### src/rtl/maf_t3_2_stage_pkg.sv
// Shared constants and types for the MAF stage-3 second half: lane modes, widths, sideband bundle.
package maf_t3_2_stage_pkg;

    localparam int DW_DEF = 74;
    localparam int RW_DEF = 72;
    localparam int LB_DEF = 37;

    localparam logic [2:0] MODE_WIDE   = 3'b000;
    localparam logic [2:0] MODE_DUAL   = 3'b001;
    localparam logic [2:0] MODE_SINGLE = 3'b010;

    // cont + sign + traps + trap answers + d/e
    localparam int SB_W = 3 + 6 + 8 + 6 + 24;

    typedef enum logic [1:0] {
        LANE_WIDE,
        LANE_DUAL,
        LANE_SINGLE
    } lane_mode_e;

    typedef struct packed {
        logic [2:0]  cont;
        logic [5:0]  sign;
        logic [3:0]  trap_0;
        logic [3:0]  trap_1;
        logic [2:0]  trap_ans_0;
        logic [2:0]  trap_ans_1;
        logic [11:0] d;
        logic [11:0] e;
    } sideband_t;

    // Reserved cont encodings fall back to the wide lane.
    function automatic lane_mode_e lane_mode(input logic [2:0] cont);
        case (cont)
            MODE_WIDE:   return LANE_WIDE;
            MODE_DUAL:   return LANE_DUAL;
            MODE_SINGLE: return LANE_SINGLE;
            default:     return LANE_WIDE;
        endcase
    endfunction

endpackage

### src/rtl/maf_t3_2_stage_if.sv
// Beat interface between the stage-3 first half, this block, and the normalize/round stage.
interface maf_t3_2_stage_if
    import maf_t3_2_stage_pkg::*;
#(
    parameter int DW = DW_DEF,
    parameter int RW = RW_DEF
) ();

    logic            hold;
    logic            valid_in;
    logic [2:0]      cont_in;
    logic [4*RW-1:0] level3_in;
    logic [DW-1:0]   sh_rev_in;
    logic [3:0]      sti_in;
    logic [5:0]      sign_in;
    logic [3:0]      trap_in_0;
    logic [3:0]      trap_in_1;
    logic [2:0]      trap_ans_in_0;
    logic [2:0]      trap_ans_in_1;
    logic [11:0]     d_in;
    logic [11:0]     e_in;

    logic            valid_out;
    logic [DW-1:0]   sum_out;
    logic [1:0]      cout_out;
    logic [1:0]      neg_out;
    logic [1:0]      sticky_out;
    logic [2:0]      cont_out;
    logic [5:0]      sign_out;
    logic [3:0]      trap_out_0;
    logic [3:0]      trap_out_1;
    logic [2:0]      trap_ans_out_0;
    logic [2:0]      trap_ans_out_1;
    logic [11:0]     d_out;
    logic [11:0]     e_out;

    modport master (
        output hold, valid_in, cont_in, level3_in, sh_rev_in, sti_in, sign_in,
               trap_in_0, trap_in_1, trap_ans_in_0, trap_ans_in_1, d_in, e_in,
        input  valid_out, sum_out, cout_out, neg_out, sticky_out, cont_out, sign_out,
               trap_out_0, trap_out_1, trap_ans_out_0, trap_ans_out_1, d_out, e_out
    );

    modport slave (
        input  hold, valid_in, cont_in, level3_in, sh_rev_in, sti_in, sign_in,
               trap_in_0, trap_in_1, trap_ans_in_0, trap_ans_in_1, d_in, e_in,
        output valid_out, sum_out, cout_out, neg_out, sticky_out, cont_out, sign_out,
               trap_out_0, trap_out_1, trap_ans_out_0, trap_ans_out_1, d_out, e_out
    );

endinterface

### src/rtl/maf_t3_2_stage_csa.sv
// Lane-aware 5:2 compressor: s_out + c_out equals the lane-wise sum of the five inputs plus carry-ins.
// c_out is already weight-aligned (shifted), so the final adder needs no further shift.
module maf_csa_5to2 #(
    parameter int DW = 74,
    parameter int LB = 37
) (
    input  logic [DW-1:0] in0,
    input  logic [DW-1:0] in1,
    input  logic [DW-1:0] in2,
    input  logic [DW-1:0] in3,
    input  logic [DW-1:0] in4,
    input  logic          kill_at_lb,
    input  logic          cin0,
    input  logic          cin_lb,
    output logic [DW-1:0] s_out,
    output logic [DW-1:0] c_out
);

    function automatic logic [DW-2:0] maj(input logic [DW-2:0] a, input logic [DW-2:0] b,
                                          input logic [DW-2:0] c);
        return (a & b) | (a & c) | (b & c);
    endfunction

    logic [DW-1:0] s1, s2, c1s, c2s;
    logic [DW-2:0] c1, c2;

    always_comb begin
        s1  = in0 ^ in1 ^ in2;
        c1  = maj(in0[DW-2:0], in1[DW-2:0], in2[DW-2:0]);
        s2  = s1 ^ in3 ^ in4;
        c2  = maj(s1[DW-2:0], in3[DW-2:0], in4[DW-2:0]);
        // The vacated LSB slots of the shifted carries carry the lane carry-ins.
        c1s = {c1, cin0};
        c2s = {c2, 1'b0};
        if (kill_at_lb) begin
            c1s[LB] = 1'b0;
            c2s[LB] = cin_lb;
        end
        s_out = s2 ^ c1s ^ c2s;
        c_out = {maj(s2[DW-2:0], c1s[DW-2:0], c2s[DW-2:0]), 1'b0};
        if (kill_at_lb) c_out[LB] = 1'b0;
    end

endmodule

### src/rtl/maf_t3_2_stage.sv
// MAF stage 3 second half: 5:2 compression into a register, then the lane-split carry-propagate add.
// Both pipeline registers freeze together on hold.
module maf_t3_2_stage
    import maf_t3_2_stage_pkg::*;
#(
    parameter int DW = DW_DEF,
    parameter int RW = RW_DEF,
    parameter int LB = LB_DEF
) (
    input logic             clk,
    input logic             rstn,
    maf_t3_2_stage_if.slave bus
);

    logic [DW-1:0] row [4];
    logic [DW-1:0] s_w, c_w;
    lane_mode_e    mode_in, mode_b;
    logic          dual_in;
    sideband_t     sb_in, sb_a, sb_b;

    for (genvar i = 0; i < 4; i++) begin : g_row
        assign row[i] = {{(DW-RW){1'b0}}, bus.level3_in[RW*i +: RW]};
    end

    assign mode_in = lane_mode(bus.cont_in);
    assign dual_in = (mode_in == LANE_DUAL);

    always_comb begin
        sb_in            = '0;
        sb_in.cont       = bus.cont_in;
        sb_in.sign       = bus.sign_in;
        sb_in.trap_0     = bus.trap_in_0;
        sb_in.trap_1     = bus.trap_in_1;
        sb_in.trap_ans_0 = bus.trap_ans_in_0;
        sb_in.trap_ans_1 = bus.trap_ans_in_1;
        sb_in.d          = bus.d_in;
        sb_in.e          = bus.e_in;
    end

    maf_csa_5to2 #(.DW(DW), .LB(LB)) u_csa (
        .in0        (row[0]),
        .in1        (row[1]),
        .in2        (row[2]),
        .in3        (row[3]),
        .in4        (bus.sh_rev_in),
        .kill_at_lb (dual_in),
        .cin0       (bus.sti_in[0]),
        .cin_lb     (bus.sti_in[1] & dual_in),
        .s_out      (s_w),
        .c_out      (c_w)
    );

    logic            valid_a_q;
    logic [DW-1:0]   s_a_q, c_a_q;
    logic [1:0]      sticky_a_q;
    logic [SB_W-1:0] sb_a_q;

    always_ff @(posedge clk or negedge rstn) begin
        if (!rstn) begin
            valid_a_q  <= 1'b0;
            s_a_q      <= '0;
            c_a_q      <= '0;
            sticky_a_q <= '0;
            sb_a_q     <= '0;
        end else if (!bus.hold) begin
            valid_a_q  <= bus.valid_in;
            s_a_q      <= s_w;
            c_a_q      <= c_w;
            sticky_a_q <= bus.sti_in[3:2];
            sb_a_q     <= sb_in;
        end
    end

    assign sb_a   = sb_a_q;
    assign mode_b = lane_mode(sb_a.cont);

    logic [LB:0]    lo;
    logic [DW-LB:0] hi;
    logic [DW:0]    full;
    logic [DW-1:0]  sum_d;
    logic [1:0]     cout_d, neg_d;

    // In dual mode c_a_q[LB] is already zero, so the lo/hi halves are independent lanes.
    always_comb begin
        lo     = {1'b0, s_a_q[LB-1:0]} + {1'b0, c_a_q[LB-1:0]};
        hi     = {1'b0, s_a_q[DW-1:LB]} + {1'b0, c_a_q[DW-1:LB]};
        full   = {1'b0, s_a_q} + {1'b0, c_a_q};
        sum_d  = full[DW-1:0];
        cout_d = {1'b0, full[DW]};
        neg_d  = {1'b0, full[DW-1]};
        case (mode_b)
            LANE_DUAL: begin
                sum_d  = {hi[DW-LB-1:0], lo[LB-1:0]};
                cout_d = {hi[DW-LB], lo[LB]};
                neg_d  = {hi[DW-LB-1], lo[LB-1]};
            end
            LANE_SINGLE: begin
                sum_d  = {{(DW-LB){1'b0}}, lo[LB-1:0]};
                cout_d = {1'b0, lo[LB]};
                neg_d  = {1'b0, lo[LB-1]};
            end
            default: ;
        endcase
    end

    logic            valid_b_q;
    logic [DW-1:0]   sum_b_q;
    logic [1:0]      cout_b_q, neg_b_q, sticky_b_q;
    logic [SB_W-1:0] sb_b_q;

    always_ff @(posedge clk or negedge rstn) begin
        if (!rstn) begin
            valid_b_q  <= 1'b0;
            sum_b_q    <= '0;
            cout_b_q   <= '0;
            neg_b_q    <= '0;
            sticky_b_q <= '0;
            sb_b_q     <= '0;
        end else if (!bus.hold) begin
            valid_b_q  <= valid_a_q;
            sum_b_q    <= sum_d;
            cout_b_q   <= cout_d;
            neg_b_q    <= neg_d;
            sticky_b_q <= sticky_a_q;
            sb_b_q     <= sb_a_q;
        end
    end

    assign sb_b               = sb_b_q;
    assign bus.valid_out      = valid_b_q;
    assign bus.sum_out        = sum_b_q;
    assign bus.cout_out       = cout_b_q;
    assign bus.neg_out        = neg_b_q;
    assign bus.sticky_out     = sticky_b_q;
    assign bus.cont_out       = sb_b.cont;
    assign bus.sign_out       = sb_b.sign;
    assign bus.trap_out_0     = sb_b.trap_0;
    assign bus.trap_out_1     = sb_b.trap_1;
    assign bus.trap_ans_out_0 = sb_b.trap_ans_0;
    assign bus.trap_ans_out_1 = sb_b.trap_ans_1;
    assign bus.d_out          = sb_b.d;
    assign bus.e_out          = sb_b.e;

endmodule

### src/flat_wrapper.sv
// flat-port wrapper written by rule: the top's interface ports become plain ports
module maf_t3_2_stage_flat import maf_t3_2_stage_pkg::*;
#(
    parameter int DW = DW_DEF,
    parameter int RW = RW_DEF,
    parameter int LB = LB_DEF
)
  (clk, rstn, bus_hold, bus_valid_in, bus_cont_in, bus_level3_in, bus_sh_rev_in, bus_sti_in, bus_sign_in, bus_trap_in_0, bus_trap_in_1, bus_trap_ans_in_0, bus_trap_ans_in_1, bus_d_in, bus_e_in, bus_valid_out, bus_sum_out, bus_cout_out, bus_neg_out, bus_sticky_out, bus_cont_out, bus_sign_out, bus_trap_out_0, bus_trap_out_1, bus_trap_ans_out_0, bus_trap_ans_out_1, bus_d_out, bus_e_out);
  maf_t3_2_stage_if #(.DW(DW), .RW(RW)) bus_i ();
  input logic clk;
  input logic rstn;
  input wire logic [$bits(bus_i.hold)-1:0] bus_hold;
  input wire logic [$bits(bus_i.valid_in)-1:0] bus_valid_in;
  input wire logic [$bits(bus_i.cont_in)-1:0] bus_cont_in;
  input wire logic [$bits(bus_i.level3_in)-1:0] bus_level3_in;
  input wire logic [$bits(bus_i.sh_rev_in)-1:0] bus_sh_rev_in;
  input wire logic [$bits(bus_i.sti_in)-1:0] bus_sti_in;
  input wire logic [$bits(bus_i.sign_in)-1:0] bus_sign_in;
  input wire logic [$bits(bus_i.trap_in_0)-1:0] bus_trap_in_0;
  input wire logic [$bits(bus_i.trap_in_1)-1:0] bus_trap_in_1;
  input wire logic [$bits(bus_i.trap_ans_in_0)-1:0] bus_trap_ans_in_0;
  input wire logic [$bits(bus_i.trap_ans_in_1)-1:0] bus_trap_ans_in_1;
  input wire logic [$bits(bus_i.d_in)-1:0] bus_d_in;
  input wire logic [$bits(bus_i.e_in)-1:0] bus_e_in;
  output wire logic [$bits(bus_i.valid_out)-1:0] bus_valid_out;
  output wire logic [$bits(bus_i.sum_out)-1:0] bus_sum_out;
  output wire logic [$bits(bus_i.cout_out)-1:0] bus_cout_out;
  output wire logic [$bits(bus_i.neg_out)-1:0] bus_neg_out;
  output wire logic [$bits(bus_i.sticky_out)-1:0] bus_sticky_out;
  output wire logic [$bits(bus_i.cont_out)-1:0] bus_cont_out;
  output wire logic [$bits(bus_i.sign_out)-1:0] bus_sign_out;
  output wire logic [$bits(bus_i.trap_out_0)-1:0] bus_trap_out_0;
  output wire logic [$bits(bus_i.trap_out_1)-1:0] bus_trap_out_1;
  output wire logic [$bits(bus_i.trap_ans_out_0)-1:0] bus_trap_ans_out_0;
  output wire logic [$bits(bus_i.trap_ans_out_1)-1:0] bus_trap_ans_out_1;
  output wire logic [$bits(bus_i.d_out)-1:0] bus_d_out;
  output wire logic [$bits(bus_i.e_out)-1:0] bus_e_out;
  assign bus_i.hold = bus_hold;
  assign bus_i.valid_in = bus_valid_in;
  assign bus_i.cont_in = bus_cont_in;
  assign bus_i.level3_in = bus_level3_in;
  assign bus_i.sh_rev_in = bus_sh_rev_in;
  assign bus_i.sti_in = bus_sti_in;
  assign bus_i.sign_in = bus_sign_in;
  assign bus_i.trap_in_0 = bus_trap_in_0;
  assign bus_i.trap_in_1 = bus_trap_in_1;
  assign bus_i.trap_ans_in_0 = bus_trap_ans_in_0;
  assign bus_i.trap_ans_in_1 = bus_trap_ans_in_1;
  assign bus_i.d_in = bus_d_in;
  assign bus_i.e_in = bus_e_in;
  assign bus_valid_out = bus_i.valid_out;
  assign bus_sum_out = bus_i.sum_out;
  assign bus_cout_out = bus_i.cout_out;
  assign bus_neg_out = bus_i.neg_out;
  assign bus_sticky_out = bus_i.sticky_out;
  assign bus_cont_out = bus_i.cont_out;
  assign bus_sign_out = bus_i.sign_out;
  assign bus_trap_out_0 = bus_i.trap_out_0;
  assign bus_trap_out_1 = bus_i.trap_out_1;
  assign bus_trap_ans_out_0 = bus_i.trap_ans_out_0;
  assign bus_trap_ans_out_1 = bus_i.trap_ans_out_1;
  assign bus_d_out = bus_i.d_out;
  assign bus_e_out = bus_i.e_out;
  maf_t3_2_stage #(.DW(DW), .RW(RW), .LB(LB)) u_core (.clk(clk), .rstn(rstn), .bus(bus_i));
endmodule
### config.mk
export PLATFORM = asap7
export DESIGN_NAME = maf_t3_2_stage_flat
export DESIGN_NICKNAME = d
export VERILOG_FILES = /design/src/rtl/maf_t3_2_stage_pkg.sv /design/src/rtl/maf_t3_2_stage_if.sv /design/src/rtl/maf_t3_2_stage_csa.sv /design/src/rtl/maf_t3_2_stage.sv /design/src/flat_wrapper.sv
export SDC_FILE = /design/constraint.sdc
export NUM_CORES = 1
export LEC_CHECK = 0
export BUFFER_PORTS_ARGS = -buffer_cell BUFx4_ASAP7_75t_R
export CAP_MARGIN = 20
export CORE_ASPECT_RATIO = 0.8
export CORE_MARGIN = 2.5
export CORE_UTILIZATION = 50
export CORNER = BC
export DETAILED_ROUTE_END_ITERATION = 8
export PLACE_DENSITY_LB_ADDON = 0.12
export SYNTH_ARGS = -nofsm -noshare
export SYNTH_HDL_FRONTEND = slang
export SYNTH_HIERARCHICAL = 1
export SYNTH_MINIMUM_KEEP_SIZE = 0
export SYNTH_SLANG_ARGS = --single-unit
### constraint.sdc
# times in ps, capacitances in fF
create_clock -name clk -period 380 [get_ports clk]
set_clock_uncertainty 15 [all_clocks]
set_input_delay 38 -clock clk [delete_from_list [all_inputs] [get_ports clk]]
set_output_delay 38 -clock clk [all_outputs]
set_load 5 [all_outputs]
==> results.md, run 1 <==
* Avg Inst Size Synth at 0.1332 um^2
* Power Density at 16,990 nW/um^2
* Final Critical Period at 357.9 ps
* Max Freq at 2794 MHz
* Post-Route WL at 10,450 um
* Initial Util at 0.5093
* Util after Layout at 0.6458
* Critical-path cell with the highest stage delay: DFFASRHQNx1
* Internal power at 4.642 mW
* Synth top area share at 0.3238
* HP Class: primary input to flop
* Worst-path clk slew at 21 ps
* Synth area leaders: DFFASRHQNx1, FAx1, NAND2x1
* CP startpoint: u_core/s_a_q[37]
* Largest area contributor in the netlist: DFFASRHQNx1
* Sequential share of the synthesized area at 0.3238
* Worst setup SP type: flop
* Synth Cell Area at 381.6 um^2
* Total gr overflow at 0
* Comb pwr share at 0.625
* Core Area at 749.3 um^2
* CP Cell Sequence: OR2x2, INVx1, FAx1, INVx1, AO32x1, AO221x1, AO221x1, AOI211x1, XOR2x2, OA21x2, OA21x2, AOI221x1
* P&R area growth vs syn at 26.79%
* CP required at 424 ps
* Reg2reg setup slack at 22 ps
* Die Y at 29.71 um
* Number of global-route vias before repair at 28.39k
* Antenna-violating nets left at 0
* # Post-CTS Setup Buffers at 0
* Clock sinks at 326
* Status: complete, no violations
* Initial drt markers at 850
* Ys flop type: DFFASRHQNx1
* Sequential power share at 0.250
* First-pass GRT wire length at 15,910 um
* WL/cell at 2.471 um
* Max-slew violations at 0
* RSZ-0062 raised after global routing: false
* Via count at 30.42k
* H-tree depth at 1
* Clk Latency, worst-skew pair at 75 ps
* Max_slew headroom at 0.4827
* Max cap viols at 0
* Arrival @ worst endpoint at 402 ps
* Setup tns final at 0 ps
* Die W at 35.89 um
* Cell count after synthesis at 2,864
* Share of cells above drive strength 1 at 0.3909
* # DRC at 0
* Count of input and output buffers at 544
* Register bit total from synthesis at 326
* Max stage delay on crit path at 54 ps
* Drt pass-1 iters at 4
* Yosys cell types at 52
* Std-Cell Rows at 90
* Final hold vios at 0
* Min-delay src: bus_sh_rev_in[49]
* Worst r2r src: u_core/s_a_q[37]
* Crit. End Element: flop
* Crit path max fanout at 5
* Max clock buf depth at 3
* Max IR drop VDD at 5378 uV
* Die area at 1066 um^2
* Async set-reset flop share out of synthesis at 1.000
* Type of the worst setup path: flop to flop
* Drt via density at 7.191
* Antenna cells at 0
* Global placement routability congestion at 0.6339
* Switch Pwr at 3.576 mW
* Sw Ratio at 0.4351
* Overall global routing resource usage at 0.1151
* Yosys warning total at 34
* Final net count at 4,626
* Root Buffer Master: BUFx8
* Worst-Margin Slew at 165.6 ps
* CTS tree: built
* Cts repair resizes at 0
* Ports at 545
* Clock share of power at 0.125
* Leakage power at 272.0 nW
* CTS buffer count at 19
* DP HPWL at 8518 um
* Final period utilization at 0.9419
* Final setup fails at 0
* Largest net degree at the start of global routing at 77
[worst paths after layout]
check                                         end  cells after the start
hold reg to reg            u_core/bus.cout_out[0]                      1
setup reg to reg           u_core/bus.sum_out[69]                     12
setup / recovery           u_core/bus.sum_out[69]                     12
max in group asynchronous  u_core/bus.sum_out[32]                      6
min in group asynchronous        u_core/c_a_q[61]                      5
hold / removal                   u_core/c_a_q[50]                      5
[state kept, by name (all words and copies together), names as in the netlist]
signal	flops
u_core/sb_a	47
u_core/bus.valid_out	1
u_core/c_a_q	74
u_core/bus.cout_out	2
u_core/sticky_a_q	2
u_core/s_a_q	74
u_core/valid_a_q	1
u_core/bus.sticky_out	2
u_core/bus.sum_out	74
u_core/sb_b	47
u_core/bus.neg_out	2
[per-stage QoR]
step	hold WS [ps]	std cells	cell area, um^2	total power, mW	setup WS [ps]
final	0.8974	4230	483.9	8.218	22.06
after global routing	0.9253	4230	483.9	8.475	8.263
after CTS	0.06185	4227	483.6	8.210	21.87
after detailed placement	23.09	3881	452.5	7.047	32.42
after global placement	23.59	3881	452.5	7.006	41.06
after floorplan	6.097	3196	396.1	6.028	32.66
[critical path: cells and delay by family, from the launching register on]
kind	cells	cell delay [ps]
adders and majority gates	1	22
DFF	1	54
AOI/OAI and AO/OA	7	155
buffers and inverters	2	36
and+or+nand+nor	1	29
xor gates and xnor gates	1	31
[power groups by stage]
stage	logic, mW	clock network, mW	registers [mW]
floorplan	4.07	0	1.96
CTS	5.12	1.03	2.06
global placement	4.93	0	2.08
global route	5.32	1.07	2.08
detailed placement	4.96	0	2.09
finish	5.14	1.02	2.06
[cells by family (layout without fill, tap and decap cells)]
| family | count (synthesis) | after routing | synth area share |
|---|---|---|---|
| AOI/OAI and AO/OA | 720 | 720 | 0.2165 |
| xor gates and xnor gates | 152 | 152 | 0.06438 |
| adders and majority gates | 254 | 254 | 0.1290 |
| buffers and inverters | 651 | 1459 | 0.08581 |
| DFF | 326 | 326 | 0.3238 |
| other | 3 | 335 | 0.0003439 |
| and+or+nand+nor | 758 | 758 | 0.1801 |
[cell type report]
| type | instances | area [um^2] |
|---|---|---|
| clock buffers | 23 | 6.590 |
| clock inverters | 11 | 1.779 |
| fillers | 3877 | 265.4 |
| inverters | 535 | 23.43 |
| multi-input cells | 1884 | 225.2 |
| flip-flops and latches | 326 | 123.6 |
| well taps | 226 | 6.590 |
| tie cells | 335 | 14.65 |
| repair buffers | 890 | 82.07 |
[metal layers]
metal	GRT usage	wire length, um	part of all wire	up-vias
M1	-	-	-	10680
M2	0.2684	3633	0.35	16840
M5	0.03867	598	0.057	6
M7	0	0	0	-
M3	0.2096	4647	0.44	2435
M6	0	0	0	0
M4	0.05270	1572	0.15	454
[placed cells by master, fill, tap and decap left out, types with 47 or more instances in the layout]
cell type,instances
BUFx4,542
INVx1,534
DFFASRHQNx1,326
TIEHIx1,326
BUFx2,315
NAND2x1,273
AO21x1,229
AND2x2,218
FAx1,218
OAI21x1,170
OA21x2,106
XOR2x2,105
AND4x1,70
OR2x2,56
NOR2x1,49
AND3x1,47
[synth_stat cells, types with 16 or more instances]
cell type,count
INVx1,535
DFFASRHQNx1,326
NAND2x1,273
AO21x1,229
AND2x2,218
FAx1,218
OAI21x1,170
OA21x2,106
XOR2x2,105
BUFx2,89
AND4x1,70
OR2x2,56
NOR2x1,49
AND3x1,47
AO221x1,38
MAJx2,36
AOI21x1,34
XNOR2x2,34
OA211x2,32
OAI22x1,19
AO32x1,17
BUFx3,16
[what timing repair did]
| action | CTS | global route |
|---|---|---|
| hold buffers | 312 | 3 |
| endpoints found under the hold margin | 328 | 2 |
| endpoints found under the setup margin | 0 | 0 |
No activity file was read; power rests on OpenSTA's default activity.
==> inputs of run 2 (changes only) <==
- CAP_MARGIN: 20 -> default
- SYNTH_HIERARCHICAL: 1 -> default
- SYNTH_MINIMUM_KEEP_SIZE: 0 -> default
==> results.md, run 2 <==
* Status: complete, no violations
* Most frequent cells in the layout: INVx1, BUFx4, DFFASRHQNx1, TIEHIx1, BUFx2
* Clk Latency, worst-skew pair at 74 ps
* Die Y at 29.82 um
* Final hold vios at 0
* Leading cell type in the layout, fill and taps excluded: INVx1
* Std-Cell Rows at 91
* CP required at 419 ps
* Util after Layout at 0.6380
* P&R area growth vs syn at 25.96%
* Crit path max fanout at 4
* Ys flop type: DFFASRHQNx1
* Count of input and output buffers at 544
* Drt via density at 7.060
* Register bit total from synthesis at 325
* Ports at 545
* Critical-path cell with the highest stage delay: DFFASRHQNx1
* WL/cell at 2.448 um
* # Post-CTS Setup Buffers at 0
* Post-synth top cells: INVx1, DFFASRHQNx1, AND2x2
* Die area at 1074 um^2
* Max-slew violations at 0
* Final net count at 4,641
* Worst setup SP type: flop
* Sequential share of the synthesized area at 0.3199
* Arrival @ worst endpoint at 392 ps
* Root Buffer Master: BUFx8
* DP HPWL at 8489 um
* CP Cell Sequence: NOR2x1, FAx1, MAJx2, MAJx2, AOI211x1, AO221x1, AO21x1, AO21x1, NAND2x1, AO221x1, OA31x2
* Synth area leaders: DFFASRHQNx1, FAx1, INVx1
* Min Hold Slack at 1.314 ps
* Type of the worst setup path: flop to flop
* Antenna cells at 0
* Most common cell in the netlist: INVx1
* Leakage power at 276.8 nW
* Drt pass-1 iters at 5
* M4 wire len at 1485 um
* # DRC at 0
* CTS buffer count at 19
* Worst-path clk slew at 14 ps
* Max stage delay on crit path at 54 ps
* Routed M3 length at 4693 um
* Core Area at 760.2 um^2
* Largest net degree at the start of global routing at 116
* Max Freq at 2838 MHz
* Via count at 30.00k
* Yosys cell types at 51
* CTS tree: built
* Share of cells above drive strength 1 at 0.4064
* Clock sinks at 325
* Max clock buf depth at 3
* Fill cells at 4,018
* Total gr overflow at 0
* Initial Util at 0.5065
* Avg Inst Size Synth at 0.1317 um^2
* Final setup fails at 0
* Max_slew headroom at 0.1763
* Setup tns final at 0 ps
* Post-Route WL at 10,400 um
* Final Critical Period at 352.4 ps
* Antenna-violating nets left at 0
* Initial drt markers at 606
* Yosys warning total at 1
* Crit. End Element: flop
* Global placement routability congestion at 0.6140
* Cell count after synthesis at 2,923
* Power Density at 17,850 nW/um^2
* Cts hold-fix bufs at 278
* Worst-Margin Slew at 263.6 ps
* Max IR drop VDD at 6799 uV
* Number of global-route vias before repair at 28.29k
* H-tree depth at 1
* Largest area contributor in the netlist: DFFASRHQNx1
* Synth top area share at 0.3199
* Die W at 36.03 um
* HP Class: primary input to flop
* Async set-reset flop share out of synthesis at 1.000
* Overall global routing resource usage at 0.1132
* Final period utilization at 0.9273
* DRT M2 WL at 3622 um
* Synth Cell Area at 385.1 um^2
* Max cap viols at 0
* RSZ-0062 raised after global routing: false
* First-pass GRT wire length at 15,770 um
## run 2: where the power goes
part	leakage (nW)	internal, mW	switching [mW]
clock	7.58	0.540	0.484
sequential	38.4	1.66	0.383
combinational	231	2.75	2.84
total	277	4.95	3.71
## run 2: area by class of cell
type                    count  area, um^2  area share
clock inverters             7      0.9331    0.001924
well taps                 228       6.648     0.01371
multi-input cells        1899       227.7      0.4694
flip-flops and latches    325       123.2      0.2540
inverters                 593       25.97     0.05354
clock buffers              27       7.130     0.01470
repair buffers            845       79.27      0.1634
tie cells                 325       14.22     0.02931
## run 2: logic make-up after synthesis
| logic type | after synthesis | synth area share |
|---|---|---|
| and+or+nand+nor | 751 | 0.1769 |
| AOI/OAI and AO/OA | 715 | 0.2129 |
| buffers and inverters | 698 | 0.08871 |
| DFF | 325 | 0.3199 |
| adders and majority gates | 265 | 0.1312 |
| xor gates and xnor gates | 168 | 0.07024 |
| other | 1 | 0.0001136 |
## run 2: metrics by stage
step                      cells  setup slack [ps]  area, um^2  total power, mW
after floorplan            3247             56.07       399.2            6.448
after global placement     3937             38.48       456.6            7.463
after detailed placement   3937             35.28       456.6            7.507
after CTS                  4249             27.61       485.0            8.652
after global routing       4249             17.51       485.0            8.926
final                      4249             27.61       485.0            8.660
## run 2: critical path, delay by kind of cell, from the launching register on
kind	cells	cell delay (ps)
adder cells (fa/ha/maj)	3	72
AO/OA/AOI/OAI	6	157
AND/OR/NAND/NOR	2	35
flip-flops	1	54
## run 2: per-layer routing
layer	up-vias	share of wire	GRT usage
M7	-	0	0
M6	0	0	0
M5	0	0.058	0.03536
M4	447	0.14	0.05137
M3	2270	0.45	0.2128
M2	16570	0.35	0.2583
M1	10710	-	-
## run 2: final timing paths
kind	end	slack, ps	start	depth (start not counted)
min in group asynchronous	u_core.sb_b[8]	7	rstn	5
worst max-delay path	u_core.bus.sum_out[57]	28	u_core.c_a_q[1]	11
worst min-delay path	u_core.sb_b[46]	1	bus_hold	4
worst min register to register	u_core.bus.sum_out[68]	24	u_core.bus.sum_out[68]	1
worst max register to register	u_core.bus.sum_out[57]	28	u_core.c_a_q[1]	11
max in group asynchronous	u_core.c_a_q[38]	275	rstn	5
==> inputs of run 3 (changes only) <==
- CORE_ASPECT_RATIO: 0.8 -> 0.6
==> results.md, run 3 (synthesized netlist as in run 2, its figures left out) <==
* Type of the worst setup path: flop to flop
* Total gr overflow at 0
* Leading cell type in the layout, fill and taps excluded: INVx1
* WL/cell at 2.598 um
* # Post-CTS Setup Buffers at 0
* Cell Area, Placed at 455.4 um^2
* Std-Cell Rows at 78
* Fin area at 480.5 um^2
* Worst setup margin at 28.90 ps
* Share of cells above drive strength 1 at 0.4001
* Initial drt markers at 868
* CP Cell Sequence: NOR2x1, FAx1, MAJx2, MAJx2, AOI211x1, AO221x1, AO21x1, AO21x1, NAND2x1, AO221x1, OA31x2
* Power Density at 17,960 nW/um^2
* Initial Util at 0.5115
* Die W at 40.83 um
* Antenna-violating nets left at 0
* Final setup fails at 0
* Via count at 30.08k
* Final Critical Period at 351.1 ps
* Critical-path cell with the highest stage delay: DFFASRHQNx1
* Global placement routability congestion at 0.6552
* Status: complete, no violations
* CP required at 422 ps
* Cts repair resizes at 0
* Max stage delay on crit path at 55 ps
* Most frequent cells in the layout: INVx1, BUFx4, DFFASRHQNx1, TIEHIx1, AND2x2
* Setup tns final at 0 ps
* Die Y at 26.50 um
* Critical path's top delay family: compound AO/OA/AOI/OAI gates
* Core Area at 752.9 um^2
* Clock sinks at 325
* Max_slew headroom at 0.2675
* Worst Reg-to-Reg Cells at 11
* Post-Route WL at 10,850 um
* Worst-Margin Slew at 234.4 ps
* Worst Hold End: u_core.sb_a[24]
* Leakage power at 274.0 nW
* Ports at 545
* Root Buffer Master: BUFx8
* HP Class: primary input to flop
* Worst setup SP type: flop
* Worst-path clk slew at 25 ps
* Drt via density at 7.204
* Non-filler cells, final at 4,175
* Number of global-route vias before repair at 28.14k
* Die area at 1082 um^2
* Max Freq at 2848 MHz
* Critical R2R Capture: u_core.bus.sum_out[57]
* Pre-CTS WS at 34.00 ps
* Clk Latency, worst-skew pair at 73 ps
* Antenna cells at 0
* Max-slew violations at 0
* Crit path max fanout at 4
* P&R area growth vs syn at 24.79%
* CP bufs+invs at 0
* Count of input and output buffers at 544
* CTS buffer count at 18
* Drt pass-1 iters at 4
* Cts hold-fix bufs at 231
* Min Hold Slack at 1.620 ps
* Final hold vios at 0
* Crit. End Element: flop
* CTS tree: built
* H-tree depth at 1
* # DRC at 0
* Largest net degree at the start of global routing at 92
* Overall global routing resource usage at 0.1174
* Max IR drop VDD at 6577 uV
* Cells after DPL at 3,910
* DP HPWL at 8895 um
* Max cap viols at 0
* Reg2reg setup slack at 29 ps
* Min-delay src: bus_trap_ans_in_1[0]
* Hold Path Stages at 5
* RSZ-0062 raised after global routing: false
* Max clock buf depth at 3
* Worst r2r src: u_core.c_a_q[1]
* First-pass GRT wire length at 16,220 um
* Final net count at 4,600
* Arrival @ worst endpoint at 393 ps
* Final period utilization at 0.9240
## run 3: changes by cell type in the layout (fill, tap and decap cells not counted)
| cell | previous run | this run |
|---|---|---|
| BUFx8 | 8 | 6 |
| CKINVDCx5p33 | 0 | 2 |
| INVx8 | 1 | 0 |
| BUFx24 | 2 | 0 |
| BUFx3 | 11 | 18 |
| INVx5 | 2 | 4 |
| INVx4 | 1 | 0 |
| BUFx12 | 3 | 2 |
| BUFx2 | 278 | 233 |
| INVx3 | 3 | 2 |
## run 3: metrics by stage
| step | power, mW | util |
|---|---|---|
| after global routing | 8.886 | 0.6383 |
| after floorplan | 6.448 | - |
| after global placement | 7.483 | 0.6049 |
| after CTS | 8.611 | 0.6381 |
| final | 8.632 | 0.6383 |
| after detailed placement | 7.531 | 0.6049 |
## run 3: worst max path at each step
stage                    start  cells past startpoint                endpoint
5_1_grt        u_core.c_a_q[1]                     11  u_core.bus.sum_out[69]
3_3_place_gp   u_core.c_a_q[1]                     11  u_core.bus.sum_out[69]
2_1_floorplan  u_core.c_a_q[1]                     11  u_core.bus.sum_out[57]
6_report       u_core.c_a_q[1]                     11  u_core.bus.sum_out[57]
4_1_cts        u_core.c_a_q[1]                     11  u_core.bus.sum_out[57]
3_5_place_dp   u_core.c_a_q[1]                     11  u_core.bus.sum_out[57]
## run 3: routing by layer
| metal | share of wire | global-route usage | wire length (um) | up-vias |
|---|---|---|---|---|
| M1 | - | - | - | 10630 |
| M5 | 0.062 | 0.03811 | 676 | 9 |
| M7 | 0 | 0 | 0 | - |
| M3 | 0.45 | 0.2200 | 4855 | 2460 |
| M6 | 0.0010 | 0.0007770 | 11 | 0 |
| M2 | 0.34 | 0.2687 | 3702 | 16520 |
| M4 | 0.15 | 0.05169 | 1599 | 457 |
## run 3: cell type report
type,count,area (um^2)
Sequential cell,325,123.2
Timing Repair Buffer,805,75.63
Tap cell,196,5.715
Clock inverter,8,1.473
Multi-Input combinational cell,1899,227.7
Inverter,593,25.97
Tie cell,325,14.22
Clock buffer,24,6.648
Fill cell,3912,272.3
## run 3: power breakdown
part           total, mW  switching [mW]  internal [mW]  leakage [nW]
sequential          2.05           0.392           1.66          38.4
combinational       5.58            2.86           2.72           228
clock              0.999           0.490          0.509          7.27
## run 3: worst reg2reg max path, delay by kind of cell, from the launching register on
kind,cells,stage delay (ps)
and+or+nand+nor,2,37
adders and majority gates,3,73
AOI/OAI and AO/OA,6,160
DFF,1,55
